<file path="config.mk">
export PLATFORM = asap7
export DESIGN_NAME = cajero_automatico_param
export DESIGN_NICKNAME = d
export VERILOG_FILES = /design/src/rtl/cajero_automatico_param.sv
export SDC_FILE = /design/constraint.sdc
export NUM_CORES = 1
export LEC_CHECK = 0
export ABC_CLOCK_PERIOD_IN_PS = 943
export BUFFER_PORTS_ARGS = -buffer_cell BUFx3_ASAP7_75t_R
export CAP_MARGIN = 20
export CORE_ASPECT_RATIO = 1.2
export CORE_UTILIZATION = 45
export CORNER = WC
export DETAILED_ROUTE_END_ITERATION = 6
export GPL_TIMING_DRIVEN = 0
export PLACE_DENSITY = 0.72
export SYNTH_ARGS = -nofsm -noshare
export SYNTH_HDL_FRONTEND = slang
export SYNTH_SLANG_ARGS = --single-unit
export TNS_END_PERCENT = 1
</file>
<file path="constraint.sdc">
# times in ps, capacitances in fF
create_clock -name clock -period 943 [get_ports clock]
set_input_delay 235.75 -clock clock [delete_from_list [all_inputs] [get_ports clock]]
set_output_delay 235.75 -clock clock [all_outputs]
set_load 3 [all_outputs]
</file>
<file path="src/rtl/cajero_automatico_param.sv">
// cajero_automatico_param: ATM transaction controller. It handles card detect, PIN entry
// with retry and lockout, and a deposit or withdrawal against a balance latched at insert.
// Optional feature macro: LIMITE_RETIRO_EN. It enables the per-transaction withdrawal cap;
// without it, limite_excedido stays 0.
module cajero_automatico_param #(
  parameter int          PIN_DIGITS    = 4,
  parameter int          BALANCE_W     = 64,
  parameter int          MONTO_W       = 32,
  parameter int          MAX_INTENTOS  = 3,
  parameter int unsigned LIMITE_RETIRO = 32'd500000
) (
  input  logic                    clock,
  input  logic                    reset,
  input  logic                    tarjeta_recibida,
  input  logic                    tipo_trans,
  input  logic                    digito_stb,
  input  logic [3:0]              digito,
  input  logic [4*PIN_DIGITS-1:0] pin,
  input  logic [BALANCE_W-1:0]    balance_inicial,
  input  logic [MONTO_W-1:0]      monto,
  input  logic                    monto_stb,
  output logic [BALANCE_W-1:0]    balance,
  output logic                    balance_actualizado,
  output logic                    entregar_dinero,
  output logic                    pin_incorrecto,
  output logic                    advertencia,
  output logic                    bloqueo,
  output logic                    fondos_insuficientes,
  output logic                    limite_excedido
);
  localparam int PIN_W = 4 * PIN_DIGITS;
  localparam int CW    = $clog2(PIN_DIGITS + 1);
  localparam int IW    = $clog2(MAX_INTENTOS + 1);
  localparam logic [CW-1:0] ULTIMO_DIGITO  = CW'(PIN_DIGITS - 1);
  localparam logic [IW-1:0] INTENTOS_MAX   = IW'(MAX_INTENTOS);
  localparam logic [IW-1:0] INTENTOS_AVISO = IW'(MAX_INTENTOS - 1);
  localparam logic [BALANCE_W-1:0] LIMITE  = BALANCE_W'(LIMITE_RETIRO);
`ifdef LIMITE_RETIRO_EN
  localparam logic LIMITE_ACTIVO = 1'b1;
`else
  localparam logic LIMITE_ACTIVO = 1'b0;
`endif

  typedef enum logic [2:0] {
    ESPERA_TARJETA = 3'd0,
    RECIBE_PIN     = 3'd1,
    VERIFICA_PIN   = 3'd2,
    ESPERA_MONTO   = 3'd3,
    PROCESA        = 3'd4,
    BLOQUEO        = 3'd5
  } estado_t;

  // Balance + amount, clamped to all-ones instead of wrapping.
  function automatic logic [BALANCE_W-1:0] suma_saturada(input logic [BALANCE_W-1:0] a,
                                                         input logic [BALANCE_W-1:0] b);
    logic [BALANCE_W:0] s;
    s = {1'b0, a} + {1'b0, b};
    if (s[BALANCE_W]) return {BALANCE_W{1'b1}};
    else              return s[BALANCE_W-1:0];
  endfunction

  estado_t              estado_r, estado_sig_s;
  logic [BALANCE_W-1:0] balance_r, balance_sig_s, monto_ext_s;
  logic [PIN_W-1:0]     digitos_r, digitos_sig_s;
  logic [CW-1:0]        cuenta_r, cuenta_sig_s;
  logic [IW-1:0]        intentos_r, intentos_sig_s, intentos_inc_s;
  logic [MONTO_W-1:0]   monto_r, monto_sig_s;
  logic                 tipo_r, tipo_sig_s;
  logic                 esperar_retiro_r, esperar_retiro_sig_s;
  logic                 actualizado_r, actualizado_s;
  logic                 entregar_r, entregar_s;
  logic                 pin_inc_r, pin_inc_s;
  logic                 adv_r, adv_s;
  logic                 bloq_r, bloq_s;
  logic                 fondos_r, fondos_s;
  logic                 limite_r, limite_s;
  logic                 excede_limite_s;

  assign monto_ext_s     = BALANCE_W'(monto_r);
  assign intentos_inc_s  = intentos_r + IW'(1);
  assign excede_limite_s = LIMITE_ACTIVO & (monto_ext_s > LIMITE);

  // Next-state, datapath and output-pulse decode; card removal pre-empts every strobe.
  always_comb begin
    estado_sig_s         = estado_r;
    balance_sig_s        = balance_r;
    digitos_sig_s        = digitos_r;
    cuenta_sig_s         = cuenta_r;
    intentos_sig_s       = intentos_r;
    monto_sig_s          = monto_r;
    tipo_sig_s           = tipo_r;
    esperar_retiro_sig_s = esperar_retiro_r;
    actualizado_s        = 1'b0;
    entregar_s           = 1'b0;
    pin_inc_s            = 1'b0;
    fondos_s             = 1'b0;
    limite_s             = 1'b0;
    adv_s                = adv_r;
    bloq_s               = bloq_r;
    case (estado_r)
      ESPERA_TARJETA: begin
        // After a completed transaction the card must be pulled before a new one starts.
        if (!tarjeta_recibida) begin
          esperar_retiro_sig_s = 1'b0;
        end else if (!esperar_retiro_r) begin
          balance_sig_s = balance_inicial;
          digitos_sig_s = '0;
          cuenta_sig_s  = '0;
          estado_sig_s  = RECIBE_PIN;
        end else begin
          estado_sig_s = ESPERA_TARJETA;
        end
      end
      RECIBE_PIN: begin
        if (!tarjeta_recibida) begin
          digitos_sig_s = '0;
          cuenta_sig_s  = '0;
          estado_sig_s  = ESPERA_TARJETA;
        end else if (digito_stb) begin
          digitos_sig_s = (digitos_r << 4) | PIN_W'(digito);
          if (cuenta_r == ULTIMO_DIGITO) begin
            cuenta_sig_s = '0;
            estado_sig_s = VERIFICA_PIN;
          end else begin
            cuenta_sig_s = cuenta_r + CW'(1);
          end
        end else begin
          estado_sig_s = RECIBE_PIN;
        end
      end
      VERIFICA_PIN: begin
        digitos_sig_s = '0;
        cuenta_sig_s  = '0;
        if (!tarjeta_recibida) begin
          estado_sig_s = ESPERA_TARJETA;
        end else if (digitos_r == pin) begin
          intentos_sig_s = '0;
          adv_s          = 1'b0;
          estado_sig_s   = ESPERA_MONTO;
        end else begin
          intentos_sig_s = intentos_inc_s;
          pin_inc_s      = 1'b1;
          if (intentos_inc_s == INTENTOS_MAX) begin
            bloq_s       = 1'b1;
            adv_s        = 1'b0;
            estado_sig_s = BLOQUEO;
          end else begin
            adv_s        = (intentos_inc_s == INTENTOS_AVISO);
            estado_sig_s = RECIBE_PIN;
          end
        end
      end
      ESPERA_MONTO: begin
        if (!tarjeta_recibida) begin
          estado_sig_s = ESPERA_TARJETA;
        end else if (monto_stb) begin
          monto_sig_s  = monto;
          tipo_sig_s   = tipo_trans;
          estado_sig_s = PROCESA;
        end else begin
          estado_sig_s = ESPERA_MONTO;
        end
      end
      PROCESA: begin
        estado_sig_s = ESPERA_TARJETA;
        if (!tarjeta_recibida) begin
          esperar_retiro_sig_s = 1'b0;
        end else begin
          esperar_retiro_sig_s = 1'b1;
          if (!tipo_r) begin
            balance_sig_s = suma_saturada(balance_r, monto_ext_s);
            actualizado_s = 1'b1;
          end else if (excede_limite_s) begin
            limite_s = 1'b1;
          end else if (monto_ext_s > balance_r) begin
            fondos_s = 1'b1;
          end else begin
            balance_sig_s = balance_r - monto_ext_s;
            actualizado_s = 1'b1;
            entregar_s    = 1'b1;
          end
        end
      end
      BLOQUEO: begin
        estado_sig_s = BLOQUEO;
        bloq_s       = 1'b1;
        adv_s        = 1'b0;
      end
      default: begin
        estado_sig_s = ESPERA_TARJETA;
      end
    endcase
  end

  // State register; reset returns to waiting for a card, even from lockout.
  always_ff @(posedge clock) begin
    if (!reset) estado_r <= ESPERA_TARJETA;
    else        estado_r <= estado_sig_s;
  end

  // Datapath and registered outputs.
  always_ff @(posedge clock) begin
    if (!reset) begin
      balance_r        <= '0;
      digitos_r        <= '0;
      cuenta_r         <= '0;
      intentos_r       <= '0;
      monto_r          <= '0;
      tipo_r           <= 1'b0;
      esperar_retiro_r <= 1'b0;
      actualizado_r    <= 1'b0;
      entregar_r       <= 1'b0;
      pin_inc_r        <= 1'b0;
      adv_r            <= 1'b0;
      bloq_r           <= 1'b0;
      fondos_r         <= 1'b0;
      limite_r         <= 1'b0;
    end else begin
      balance_r        <= balance_sig_s;
      digitos_r        <= digitos_sig_s;
      cuenta_r         <= cuenta_sig_s;
      intentos_r       <= intentos_sig_s;
      monto_r          <= monto_sig_s;
      tipo_r           <= tipo_sig_s;
      esperar_retiro_r <= esperar_retiro_sig_s;
      actualizado_r    <= actualizado_s;
      entregar_r       <= entregar_s;
      pin_inc_r        <= pin_inc_s;
      adv_r            <= adv_s;
      bloq_r           <= bloq_s;
      fondos_r         <= fondos_s;
      limite_r         <= limite_s;
    end
  end

  assign balance              = balance_r;
  assign balance_actualizado  = actualizado_r;
  assign entregar_dinero      = entregar_r;
  assign pin_incorrecto       = pin_inc_r;
  assign advertencia          = adv_r;
  assign bloqueo              = bloq_r;
  assign fondos_insuficientes = fondos_r;
  assign limite_excedido      = limite_r;
endmodule
</file>
==> summary.md, run 1 <==
| Metric | Value |
|---|---|
| Outcome | `completed` |
| Slew headroom | `0.476` |
| CTS tree | `done` |
| Post-synthesis sequential area ratio | `0.185` |
| Crit path DAT | `948 ps` |
| Fraction of final layout cells with drive strength greater than 1 | `0.504` |
| Pin count of the biggest net entering global routing | `17` |
| Core area | `between 400 and 500 sq um` |
| Worst path setup slack after routing | `90.0 ps` |
| Max Cap Violations | `0` |
| IO Pins | `193` |
| Post-Syn Area per Cell | `0.116 sq um` |
| Synth Register Bits | `128` |
| Hold Path Class | `flop to flop` |
| Routability cong. | `0.650` |
| Full die area | `around 540 sq um` |
| Sequential cell area in the final layout | `about 37 sq um` |
| Post-CTS Setup Inserts | `0` |
| Final count of pins violating max slew | `0` |
| Area growth from synthesis to layout | `14.9%` |
| Critical path required time | `1038 ps` |
| Sum of negative setup slack | `0 ps` |
| Fin nets | `2070` |
| Post-detail-place hpwl | `between 5000 and 6000 microns` |
| Number of detailed-routing iterations run before antenna repair | `4` |
| Global-route wire length before repair | `9150 microns` |
| GR Util All Layers | `0.138` |
| 1st-iter DRT viols | `394` |
| Register-to-Register Setup Slack | `90 ps` |
| Worst IR Drop VDD | `around 0.0016 V` |
| Horizontal die dimension | `21.3 microns` |
| Total number of H-tree levels | `4` |
| Total of fill cells in the finished design | `2402` |
| Final hold violations | `0` |
| Skew final | `around 16 ps` |
| Diodes inserted | `0` |
| Fraction of registers with async set or reset after synthesis | `0` |
| Pwr Density | `2630 nW/um^2` |
| Static Leak | `3240 nW` |
| PortBufs | `190` |
| Synth Warn # | `1` |
| Total wire length | `roughly 6300 microns` |
| Transition at the pin with the smallest max-transition slack | `168 ps` |
| Number of endpoints failing setup at the final stage | `0` |
| Sum of overflow across all layers after global routing | `0` |
| Antenna-violating nets left | `0` |
| Initial standard-cell utilization of the core | `0.456` |
| Vias in the first global route | `16200` |
| Area of combinational cells with multiple inputs | `140 sq um` |
| Post-synthesis cell area | `202 sq um` |
| Final period utilization | `0.905` |
| Inserted Clock Buffers | `17` |
| Unrepaired setup endpoints after global routing | `false` |
| Post-CTS Hold Fix Bufs | `0` |
| Via-to-Cell Ratio | `around 8.5` |
| Top fanout value on the critical path | `10` |
| Die Height | `25.2 microns` |
| Routed length per instance | `2.96 microns` |
| Dominant synthesized flop cell | `DFFHQNx1` |
| Clk Tree Root Cell | `BUFx8` |
| Maximum number of buffers from clock root to sink | `2` |
| Clock-pin slew of the registers on the worst-case setup and hold paths | `roughly 20 ps` |
| Post-Place Worst Slack | `107 ps` |
| Setup Crit Path Kind | `flop to flop` |
| Skew-Pair Late Insertion Delay | `roughly 120 ps` |
| Fmax achieved | `roughly 1.2 GHz` |
| Post_cts resized | `0` |
| Kind of end point of the critical path | `flop` |
| Total nets after synthesis | `1861` |
| Shortest period the worst path allows | `roughly 850 ps` |
| Post-route DRC violation count | `0` |
| Placement Rows | `85` |
| Post-layout utilization of the core | `0.524` |
| Clock net sink count | `128` |
| Worst Setup Start Kind | `flop` |
| Power after layout | `0.000610 W` |
| Yosys cell types | `49` |
| Vias after detailed routing | `18100` |
| Number of instances in the synthesized netlist | `roughly 1700` |
==> sequential cells by signal (all words and copies together), names as in the netlist <==
signal / cells
pin_incorrecto: 1
bloqueo: 1
advertencia: 1
balance_actualizado: 1
balance: 64
cuenta_r: 3
fondos_insuficientes: 1
digitos_r: 16
monto_r: 32
esperar_retiro_r: 1
entregar_dinero: 1
estado_r: 3
tipo_r: 1
intentos_r: 2
==> cells in the mapped netlist (36+ instances only) <==
master	number	area [sq um]
AND3x1	65	5.69
AND2x2	111	9.71
OAI21x1	41	4.78
OA211x2	105	12.2
OR2x2	60	5.25
NOR2x1	54	4.72
INVx1	137	5.99
XNOR2x2	91	14.6
AND4x1	56	5.72
AO32x1	39	4.55
OR3x1	46	4.02
BUFx2	159	11.6
OA21x2	59	6.02
DFFHQNx1	128	37.3
AO21x1	106	9.27
MAJx2	36	4.72
NAND2x1	112	9.80
==> final timing paths <==
check / start / endpoint / depth (start not counted)
min reg2reg: bloqueo$_SDFFE_PN0P_ / bloqueo$_SDFFE_PN0P_ / 2
max: balance[0]$_SDFFE_PN0P_ / balance[28]$_SDFFE_PN0P_ / 17
min: bloqueo$_SDFFE_PN0P_ / bloqueo$_SDFFE_PN0P_ / 2
max reg2reg: balance[0]$_SDFFE_PN0P_ / balance[28]$_SDFFE_PN0P_ / 17
==> routing by layer <==
metal / wire [microns] / part of all wire / up-vias / global-route usage
M4: 786 / 0.12 / 271 / 0.0431
M1: - / - / 6549 / -
M5: 308 / 0.049 / 4 / 0.0447
M3: 3070 / 0.49 / 1593 / 0.286
M7: 0 / 0 / - / 0
M2: 2140 / 0.34 / 9688 / 0.293
M6: 1 / 0.00016 / 2 / 0
==> cell families (layout without fill, tap and decap cells) <==
group	after synthesis	after routing	share of synthesized area
AOI/OAI and AO/OA	515	515	0.311
xor gates and xnor gates	118	118	0.0941
adders and majority gates	38	38	0.0254
buffers and inverters	364	586	0.122
DFF	128	128	0.185
other	1	1	0.000217
and+or+nand+nor	573	573	0.263
==> power by group <==
group          total (W)  internal [W]  switching [W]
clock           0.000205      0.000135      0.0000694
combinational   0.000256      0.000120       0.000134
sequential      0.000149      0.000141     0.00000764
==> per-stage QoR <==
step / cell area, sq um / cells / hold slack, ps
floorplan: 202 / 1737 / 101
global placement: 223 / 2097 / 103
detailed placement: 223 / 2097 / 104
CTS: 232 / 2129 / 105
global route: 232 / 2129 / 109
finish: 232 / 2129 / 106
==> worst max-delay path, stage by stage (launching register included) <==
cell and delay, ps:
DFFHQNx1 107, OR2x2 49, BUFx2 34, FAx1 46, INVx1 28, MAJx2 47, MAJx2 51, OAI21x1 37
AO21x1 47, AO21x1 37, BUFx6f 35, AND3x1 48, AOI21x1 26, BUFx3 57, BUFx3 61, NAND2x1 36
AO32x1 42, BUFx2 27
==> placed cells by master, fill, tap and decap left out, types with 10 or more instances in the layout <==
master / synthesis / routed
XOR2x2: 23 / 23
OAI22x1: 18 / 18
AOI221x1: 14 / 14
AND5x1: 16 / 16
OR3x1: 46 / 46
BUFx4f: 8 / 10
MAJx2: 36 / 36
OAI21x1: 41 / 41
XNOR2x2: 91 / 91
OR5x1: 10 / 10
AND4x1: 56 / 56
INVx1: 137 / 137
OR4x1: 31 / 31
AOI21x1: 28 / 28
OR2x2: 60 / 60
BUFx2: 159 / 159
AO21x1: 106 / 106
AND3x1: 65 / 65
OA21x2: 59 / 59
AO32x1: 39 / 39
BUFx16f: 0 / 16
AOI211x1: 13 / 13
OA22x2: 27 / 27
NAND2x1: 112 / 112
BUFx6f: 19 / 19
AO22x1: 16 / 16
AND2x2: 111 / 111
AO221x1: 17 / 17
OA211x2: 105 / 105
INVx2: 10 / 10
BUFx3: 31 / 221
DFFHQNx1: 128 / 128
NOR2x1: 54 / 54
==> layout make-up <==
class	count	share of cell area
multi-input combinational	1244	0.603
sequential	128	0.161
buffer	217	0.0777
timing repair buffer	190	0.0717
clock buffer	24	0.0313
inverter	147	0.0284
tap	170	0.0214
clock inverter	8	0.00566
tie	1	0.000189
(Power assumes the default switching activity.)
==> run 2, diff against run 1 <==
--- a/config.mk
+++ b/config.mk
@@ -5,6 +5,7 @@
 export SDC_FILE = /design/constraint.sdc
 export NUM_CORES = 1
 export LEC_CHECK = 0
+export ABC_AREA = 1
 export ABC_CLOCK_PERIOD_IN_PS = 943
 export BUFFER_PORTS_ARGS = -buffer_cell BUFx3_ASAP7_75t_R
 export CAP_MARGIN = 20
@@ -13,7 +14,7 @@
 export CORNER = WC
 export DETAILED_ROUTE_END_ITERATION = 6
 export GPL_TIMING_DRIVEN = 0
-export PLACE_DENSITY = 0.72
+export PLACE_DENSITY = 0.71
 export SYNTH_ARGS = -nofsm -noshare
 export SYNTH_HDL_FRONTEND = slang
 export SYNTH_SLANG_ARGS = --single-unit
==> run 2 against run 1 <==
Net effect:
- total power is 4.6% lower
- routed wire length is 25% higher
- sequential power is 7% lower
==> summary.md, run 2 <==
| Metric | Value |
|---|---|
| Hold Path Class | `flop to flop` |
| Crit path DAT | `around 840 ps` |
| Routed wire length on M4 | `around 900 microns` |
| M3 wire len | `3940 microns` |
| Number of instances in the synthesized netlist | `between 2000 and 2500` |
| Clock-pin slew of the registers on the worst-case setup and hold paths | `20 ps` |
| Pin count of the biggest net entering global routing | `17` |
| Worst Hold Margin | `93.0 ps` |
| Pwr Density | `around 2100 nW/um^2` |
| Routability cong. | `0.668` |
| Library cell with the highest instance count after synthesis | `INVx1` |
| Number of detailed-routing iterations run before antenna repair | `4` |
| Antenna-violating nets left | `0` |
| Outcome | `completed` |
| Post-Syn Area per Cell | `0.104 sq um` |
| Synth Warn # | `1` |
| Worst Setup Start Kind | `flop` |
| Setup Crit Path Kind | `flop to flop` |
| Sum of negative setup slack | `0 ps` |
| Shortest period the worst path allows | `750 ps` |
| Number of endpoints failing setup at the final stage | `0` |
| Fraction of final layout cells with drive strength greater than 1 | `0.292` |
| Total number of H-tree levels | `4` |
| Dominant synthesized flop cell | `DFFHQNx1` |
| Switching part of the total power | `0.388` |
| Complex-gate fraction of the synthesized area | `0.320` |
| GR Util All Layers | `0.144` |
| Full die area | `661 sq um` |
| Post-synthesis sequential area ratio | `0.148` |
| Area share of the largest cell type after synthesis | `0.148` |
| Commonest cells after routing, fill and taps aside | `INVx1 (341), NAND2x1 (318), AOI21x1 (296), NOR2x1 (260), OAI21x1 (257)` |
| Worst IR Drop VDD | `between 0.001 and 0.0015 V` |
| Clock net sink count | `128` |
| IO Pins | `193` |
| Die Height | `28.0 microns` |
| Vias after detailed routing | `approximately 22000` |
| Core area | `554 sq um` |
| Post-route DRC violation count | `0` |
| Clk Tree Root Cell | `BUFx8` |
| Inserted Clock Buffers | `17` |
| Unrepaired setup endpoints after global routing | `false` |
| Sum of routed wire segments on M2 | `about 2600 microns` |
| Register share of total power | `0.240` |
| Area growth from synthesis to layout | `12.3%` |
| Initial standard-cell utilization of the core | `0.456` |
| Worst min-delay path startpoint | `cuenta_r[2]$_SDFFE_PN0P_` |
| Internal cell power | `0.000352 W` |
| Depth of the worst hold-timing path | `2` |
| Global-route wire length before repair | `11600 microns` |
| Final count of pins violating max slew | `0` |
| Simple-gate area share of the yosys netlist | `0.347` |
| Post-route standard cell area excluding fillers | `284 sq um` |
| Critical path required time | `1037 ps` |
| Static Leak | `~3700 nW` |
| Transition at the pin with the smallest max-transition slack | `176 ps` |
| Worst reg-to-reg path cell count | `14` |
| Skew final | `12.4 ps` |
| Total wire length | `7900 microns` |
| Most frequent standard cell in the layout excluding fill and tap cells | `INVx1` |
| Skew-Pair Late Insertion Delay | `123 ps` |
| Post-CTS Setup Inserts | `0` |
| Routed length per instance | `2.79 microns` |
| Maximum number of buffers from clock root to sink | `2` |
| Most common library cells after synthesis | `INVx1 (341), NAND2x1 (318), AOI21x1 (296), NOR2x1 (260), OAI21x1 (257)` |
| Vias in the first global route | `19900` |
| Cell types occupying the most area after synthesis | `DFFHQNx1 (15%), AOI21x1 (14%), OAI21x1 (12%)` |
| Total nets after synthesis | `2543` |
| CTS tree | `done` |
| Area after DPL | `275 sq um` |
| Relative contribution of combinational cells to total power | `0.416` |
| Post-detail-place hpwl | `6790 microns` |
| Fraction of registers with async set or reset after synthesis | `0` |
| Clock network fraction of total power | `0.344` |
| Net switching component of the power | `0.000226 W` |
| Combinational family with the most area after synthesis | `simple AND/OR/NAND/NOR gates` |
| Sum of overflow across all layers after global routing | `0` |
| Synth Register Bits | `128` |
| Fin nets | `2753` |
| Yosys cell types | `43` |
| Diodes inserted | `0` |
| Placement Rows | `95` |
| Via-to-Cell Ratio | `7.60` |
| Slew headroom | `0.449` |
| Max reg flops | `64` |
| Horizontal die dimension | `23.6 microns` |
| Top Layer Used | `M6` |
| Critical path startpoint | `monto_r[19]$_SDFFE_PN0P_` |
| 1st-iter DRT viols | `around 250` |
| Post-synthesis cell area | `253 sq um` |
| Final period utilization | `0.795` |
| Post-synthesis adder-cell area fraction | `0.0110` |
| Fmax achieved | `1.33 GHz` |
| Origin of the critical flop-to-flop path | `monto_r[19]$_SDFFE_PN0P_` |
| Final hold violations | `0` |
| Post-CTS Hold Fix Bufs | `0` |
| PortBufs | `191` |
| Top fanout value on the critical path | `9` |
| Max Cap Violations | `0` |
| Kind of end point of the critical path | `flop` |
| Post_cts resized | `0` |
| Most area-hungry cell type in the Yosys netlist | `DFFHQNx1` |
| Xor and xnor fraction of the mapped netlist area | `0.0629` |
## run 2: cell types whose count changed after synthesis, sizes merged, moves of 54 or more
cell   change
NOR2     +212
XNOR2     -72
BUF       -72
INV      +216
OA211     -69
NAND2    +216
AND2      +63
OAI21    +216
OR2       -54
AOI21    +268
## run 2: worst paths after layout
check,to,slack [ps]
min reg2reg,cuenta_r[2]$_SDFFE_PN0P_,93
max,balance[27]$_SDFFE_PN0P_,193
min,cuenta_r[2]$_SDFFE_PN0P_,93
max reg2reg,balance[27]$_SDFFE_PN0P_,193
## run 2: metal layers
metal | GRT usage | vias to the layer above
M7 | 0 | -
M6 | 0.000565 | 0
M5 | 0.0577 | 4
M4 | 0.0409 | 272
M3 | 0.302 | 1533
M2 | 0.298 | 11500
M1 | - | 8179
## run 2: layout make-up
cell class	count	area (sq um)
Multi-Input combinational cell	1782	187
Clock buffer	21	6.69
Clock inverter	11	2.07
Buffer	145	11.8
Tie cell	1	0.0437
Inverter	363	16.3
Tap cell	190	5.54
Timing Repair Buffer	191	16.7
Fill cell	2957	270
Sequential cell	128	37.3
## run 2: kinds of logic (layout without fill, tap and decap cells)
group	count (synthesis)	in the layout
compound gates	710	710
xor+xnor	99	99
fa+ha+maj	20	20
buf+inv	508	731
flops	128	128
other cells	1	1
simple gates	953	953
## run 2: power by group through the flow
stage	clock network [W]	logic, W	registers (W)
2_1_floorplan	0	0.000191	0.000143
3_3_place_gp	0	0.000236	0.000143
3_5_place_dp	0	0.000238	0.000143
4_1_cts	0.000203	0.000239	0.000139
5_1_grt	0.000207	0.000250	0.000140
6_report	0.000200	0.000242	0.000139
## run 2: metrics by stage
step	cells	total power (W)	setup WS, ps	util
after floorplan	2419	0.000334	294	-
after global placement	2800	0.000379	217	0.496
after detailed placement	2800	0.000382	210	0.496
after CTS	2832	0.000581	197	0.512
after global routing	2832	0.000597	164	0.512
final	2832	0.000582	193	0.512
## run 2: critical path, stage by stage, from the launching register on
cell and delay, ps:
DFFHQNx1 108, NOR2x1 47, INVx1 32, NAND2x2 29, INVx1 42, NAND2x1 23, OAI21x1 38, AOI21x1 33
OAI21x1 40, INVx2 26, AOI21x1 87, NOR2x2 92, AND2x2 53, OR3x1 46, AOI21x1 20
==> run 3, diff against run 2 <==
--- a/config.mk
+++ b/config.mk
@@ -6,7 +6,7 @@
 export NUM_CORES = 1
 export LEC_CHECK = 0
 export ABC_AREA = 1
-export ABC_CLOCK_PERIOD_IN_PS = 943
+export ABC_CLOCK_PERIOD_IN_PS = 675
 export BUFFER_PORTS_ARGS = -buffer_cell BUFx3_ASAP7_75t_R
 export CAP_MARGIN = 20
 export CORE_ASPECT_RATIO = 1.2
@@ -14,7 +14,7 @@
 export CORNER = WC
 export DETAILED_ROUTE_END_ITERATION = 6
 export GPL_TIMING_DRIVEN = 0
-export PLACE_DENSITY = 0.71
+export PLACE_DENSITY = 0.74
 export SYNTH_ARGS = -nofsm -noshare
 export SYNTH_HDL_FRONTEND = slang
 export SYNTH_SLANG_ARGS = --single-unit
==> constraint.sdc (replaced) <==
# times in ps, capacitances in fF
create_clock -name clock -period 675 [get_ports clock]
set_input_delay 168.75 -clock clock [delete_from_list [all_inputs] [get_ports clock]]
set_output_delay 168.75 -clock clock [all_outputs]
set_load 3 [all_outputs]
==> run 3 against run 2 <==
Net effect:
- die area did not move
- global-route usage barely moved
- maximum frequency rose by 12%
- non-clock buffer count rose by 62
- final area rose by 2.4%
- first-iteration DRC count rose by 22%
- cell count rose by 2.2%
- clock-buffer cell count fell by 3
- worst setup slack got worse by 190 ps
- highest routed layer unchanged
- clock power rose by 35%
- critical path depth rose by 3
==> summary.md, run 3 (same netlist as run 2, synthesis figures left out) <==
| Metric | Value |
|---|---|
| Outcome | `completed` |
| PortBufs | `191` |
| Worst min-delay path startpoint | `balance_inicial[21]` |
| Routability cong. | `0.682` |
| Max reg flops | `64` |
| Worst IR Drop VDD | `0.00191 V` |
| Routed wire length on M4 | `between 900 and 1000 microns` |
| Full die area | `661 sq um` |
| Worst path setup slack after routing | `7.08 ps` |
| Fraction of final layout cells with drive strength greater than 1 | `0.315` |
| Skew final | `about 20 ps` |
| GR Util All Layers | `0.144` |
| Capture point of the worst path | `balance[24]$_SDFFE_PN0P_` |
| Post-route DRC violation count | `0` |
| Post-detail-place hpwl | `6740 microns` |
| M3 wire len | `3990 microns` |
| Clock net sink count | `128` |
| Pin count of the biggest net entering global routing | `17` |
| Diodes inserted | `0` |
| Slew headroom | `0.550` |
| Global-route wire length before repair | `11500 microns` |
| Skew-Pair Late Insertion Delay | `131 ps` |
| Critical path required time | `about 770 ps` |
| Die Height | `28.0 microns` |
| Pwr Density | `roughly 2800 nW/um^2` |
| Number of endpoints failing setup at the final stage | `0` |
| Critical path startpoint | `balance[30]$_SDFFE_PN0P_` |
| Register-to-Register Setup Slack | `7 ps` |
| Origin of the critical flop-to-flop path | `balance[30]$_SDFFE_PN0P_` |
| Area growth from synthesis to layout | `15.0%` |
| Worst Setup Start Kind | `flop` |
| Shortest period the worst path allows | `668 ps` |
| 1st-iter DRT viols | `302` |
| Post-CTS Hold Fix Bufs | `0` |
| Initial standard-cell utilization of the core | `0.456` |
| Unrepaired setup endpoints after global routing | `true` |
| Final hold violations | `0` |
| Most frequent standard cell in the layout excluding fill and tap cells | `INVx1` |
| Final count of pins violating max slew | `0` |
| Worst Hold Margin | `71.4 ps` |
| Kind of end point of the critical path | `flop` |
| Crit path DAT | `760 ps` |
| Antenna-violating nets left | `0` |
| Fin nets | `2815` |
| Horizontal die dimension | `approximately 24 microns` |
| Sum of routed wire segments on M2 | `~2600 microns` |
| Top fanout value on the critical path | `10` |
| Total wire length | `7960 microns` |
| Final period utilization | `0.990` |
| Maximum number of buffers from clock root to sink | `2` |
| Post-Place Worst Slack | `-55.0 ps` |
| Vias in the first global route | `19600` |
| Setup Crit Path Kind | `flop to flop` |
| Inserted Clock Buffers | `17` |
| Transition at the pin with the smallest max-transition slack | `around 140 ps` |
| Clock-pin slew of the registers on the worst-case setup and hold paths | `21 ps` |
| Fmax achieved | `1.50 GHz` |
| Via-to-Cell Ratio | `7.62` |
| CTS tree | `done` |
| Sum of overflow across all layers after global routing | `0` |
| Hold Path Class | `primary input to flop` |
| Total number of H-tree levels | `4` |
| Static Leak | `3850 nW` |
| Commonest cells after routing, fill and taps aside | `INVx1 (333), NAND2x1 (313), AOI21x1 (296), NOR2x1 (257), OAI21x1 (257)` |
| Vias after detailed routing | `22100` |
| Worst reg-to-reg path cell count | `17` |
| Clk Tree Root Cell | `BUFx8` |
| Routed length per instance | `2.75 microns` |
| Placement Rows | `95` |
| Critical register-to-register path endpoint | `balance[24]$_SDFFE_PN0P_` |
| Core area | `554 sq um` |
| IO Pins | `193` |
| Max Cap Violations | `0` |
| Number of detailed-routing iterations run before antenna repair | `4` |
==> run 3: cell count changes in the layout (fill, tap and decap cells not counted), sizes merged <==
cell,delta
BUF,+59
CKINVDC,+5
INV,-2
==> run 3: worst min-delay path by stage <==
stage / end / slack [ps] / depth (start not counted)
6_report: balance[21]$_SDFFE_PN0P_ / 71 / 3
5_1_grt: balance[21]$_SDFFE_PN0P_ / 65 / 3
4_1_cts: balance[41]$_SDFFE_PN0P_ / 79 / 3
3_5_place_dp: cuenta_r[2]$_SDFFE_PN0P_ / 90 / 2
3_3_place_gp: cuenta_r[2]$_SDFFE_PN0P_ / 90 / 2
2_1_floorplan: cuenta_r[2]$_SDFFE_PN0P_ / 87 / 2
==> run 3: stage by stage <==
stage / setup TNS [ps] / area, sq um / utilization / instances / power, W
after global placement: -1710 / 275 / 0.496 / 2800 / 0.000527
after CTS: 0 / 286 / 0.517 / 2852 / 0.000800
after global routing: -59.9 / 291 / 0.524 / 2894 / 0.000830
after detailed placement: -2399 / 275 / 0.496 / 2800 / 0.000531
after floorplan: 0 / 253 / - / 2419 / 0.000465
final: 0 / 291 / 0.524 / 2894 / 0.000810
==> run 3: power by group <==
| group | switching [W] | internal [W] | total, W |
|---|---|---|---|
| combinational | 0.000212 | 0.000131 | 0.000346 |
| sequential | 0.00000620 | 0.000188 | 0.000194 |
| clock | 0.000109 | 0.000161 | 0.000270 |
| total | 0.000327 | 0.000480 | 0.000810 |
==> run 3: area by class of cell <==
type                       instances  area (sq um)
tie                                1        0.0437
buffer                           145          12.3
sequential                       128          37.4
tap                              190          5.54
clock buffer                      18          5.74
inverter                         363          16.4
multi-input combinational       1782           188
fill                            2943           264
clock inverter                    14          3.57
timing repair buffer             253          21.7
==> run 3: metal layers <==
| metal | global-route usage | part of all wire |
|---|---|---|
| M7 | 0 | 0 |
| M6 | 0 | 0.0015 |
| M5 | 0.0569 | 0.058 |
| M4 | 0.0428 | 0.12 |
| M3 | 0.301 | 0.50 |
| M2 | 0.297 | 0.32 |
==> run 3: critical path, cell delays in order, from the launching register on <==
cell	delay, ps
DFFHQNx2	117
INVx3	22
NAND2x1	29
NAND2x2	42
BUFx6f	34
AND2x2	38
AND2x4	37
NAND2x2	19
INVx2	22
NAND2x1	19
AOI21x1	29
OAI21x1	28
OA21x2	42
BUFx6f	40
BUFx12f	41
OAI21x1	25
NAND2x1	22
AOI21x1	19
==> run 3: what timing repair did <==
item,CTS,global route
cloned,0,0
resized for setup,11,19
setup buffers,20,42
pin swaps,6,13
setup endpoints to repair,64,64
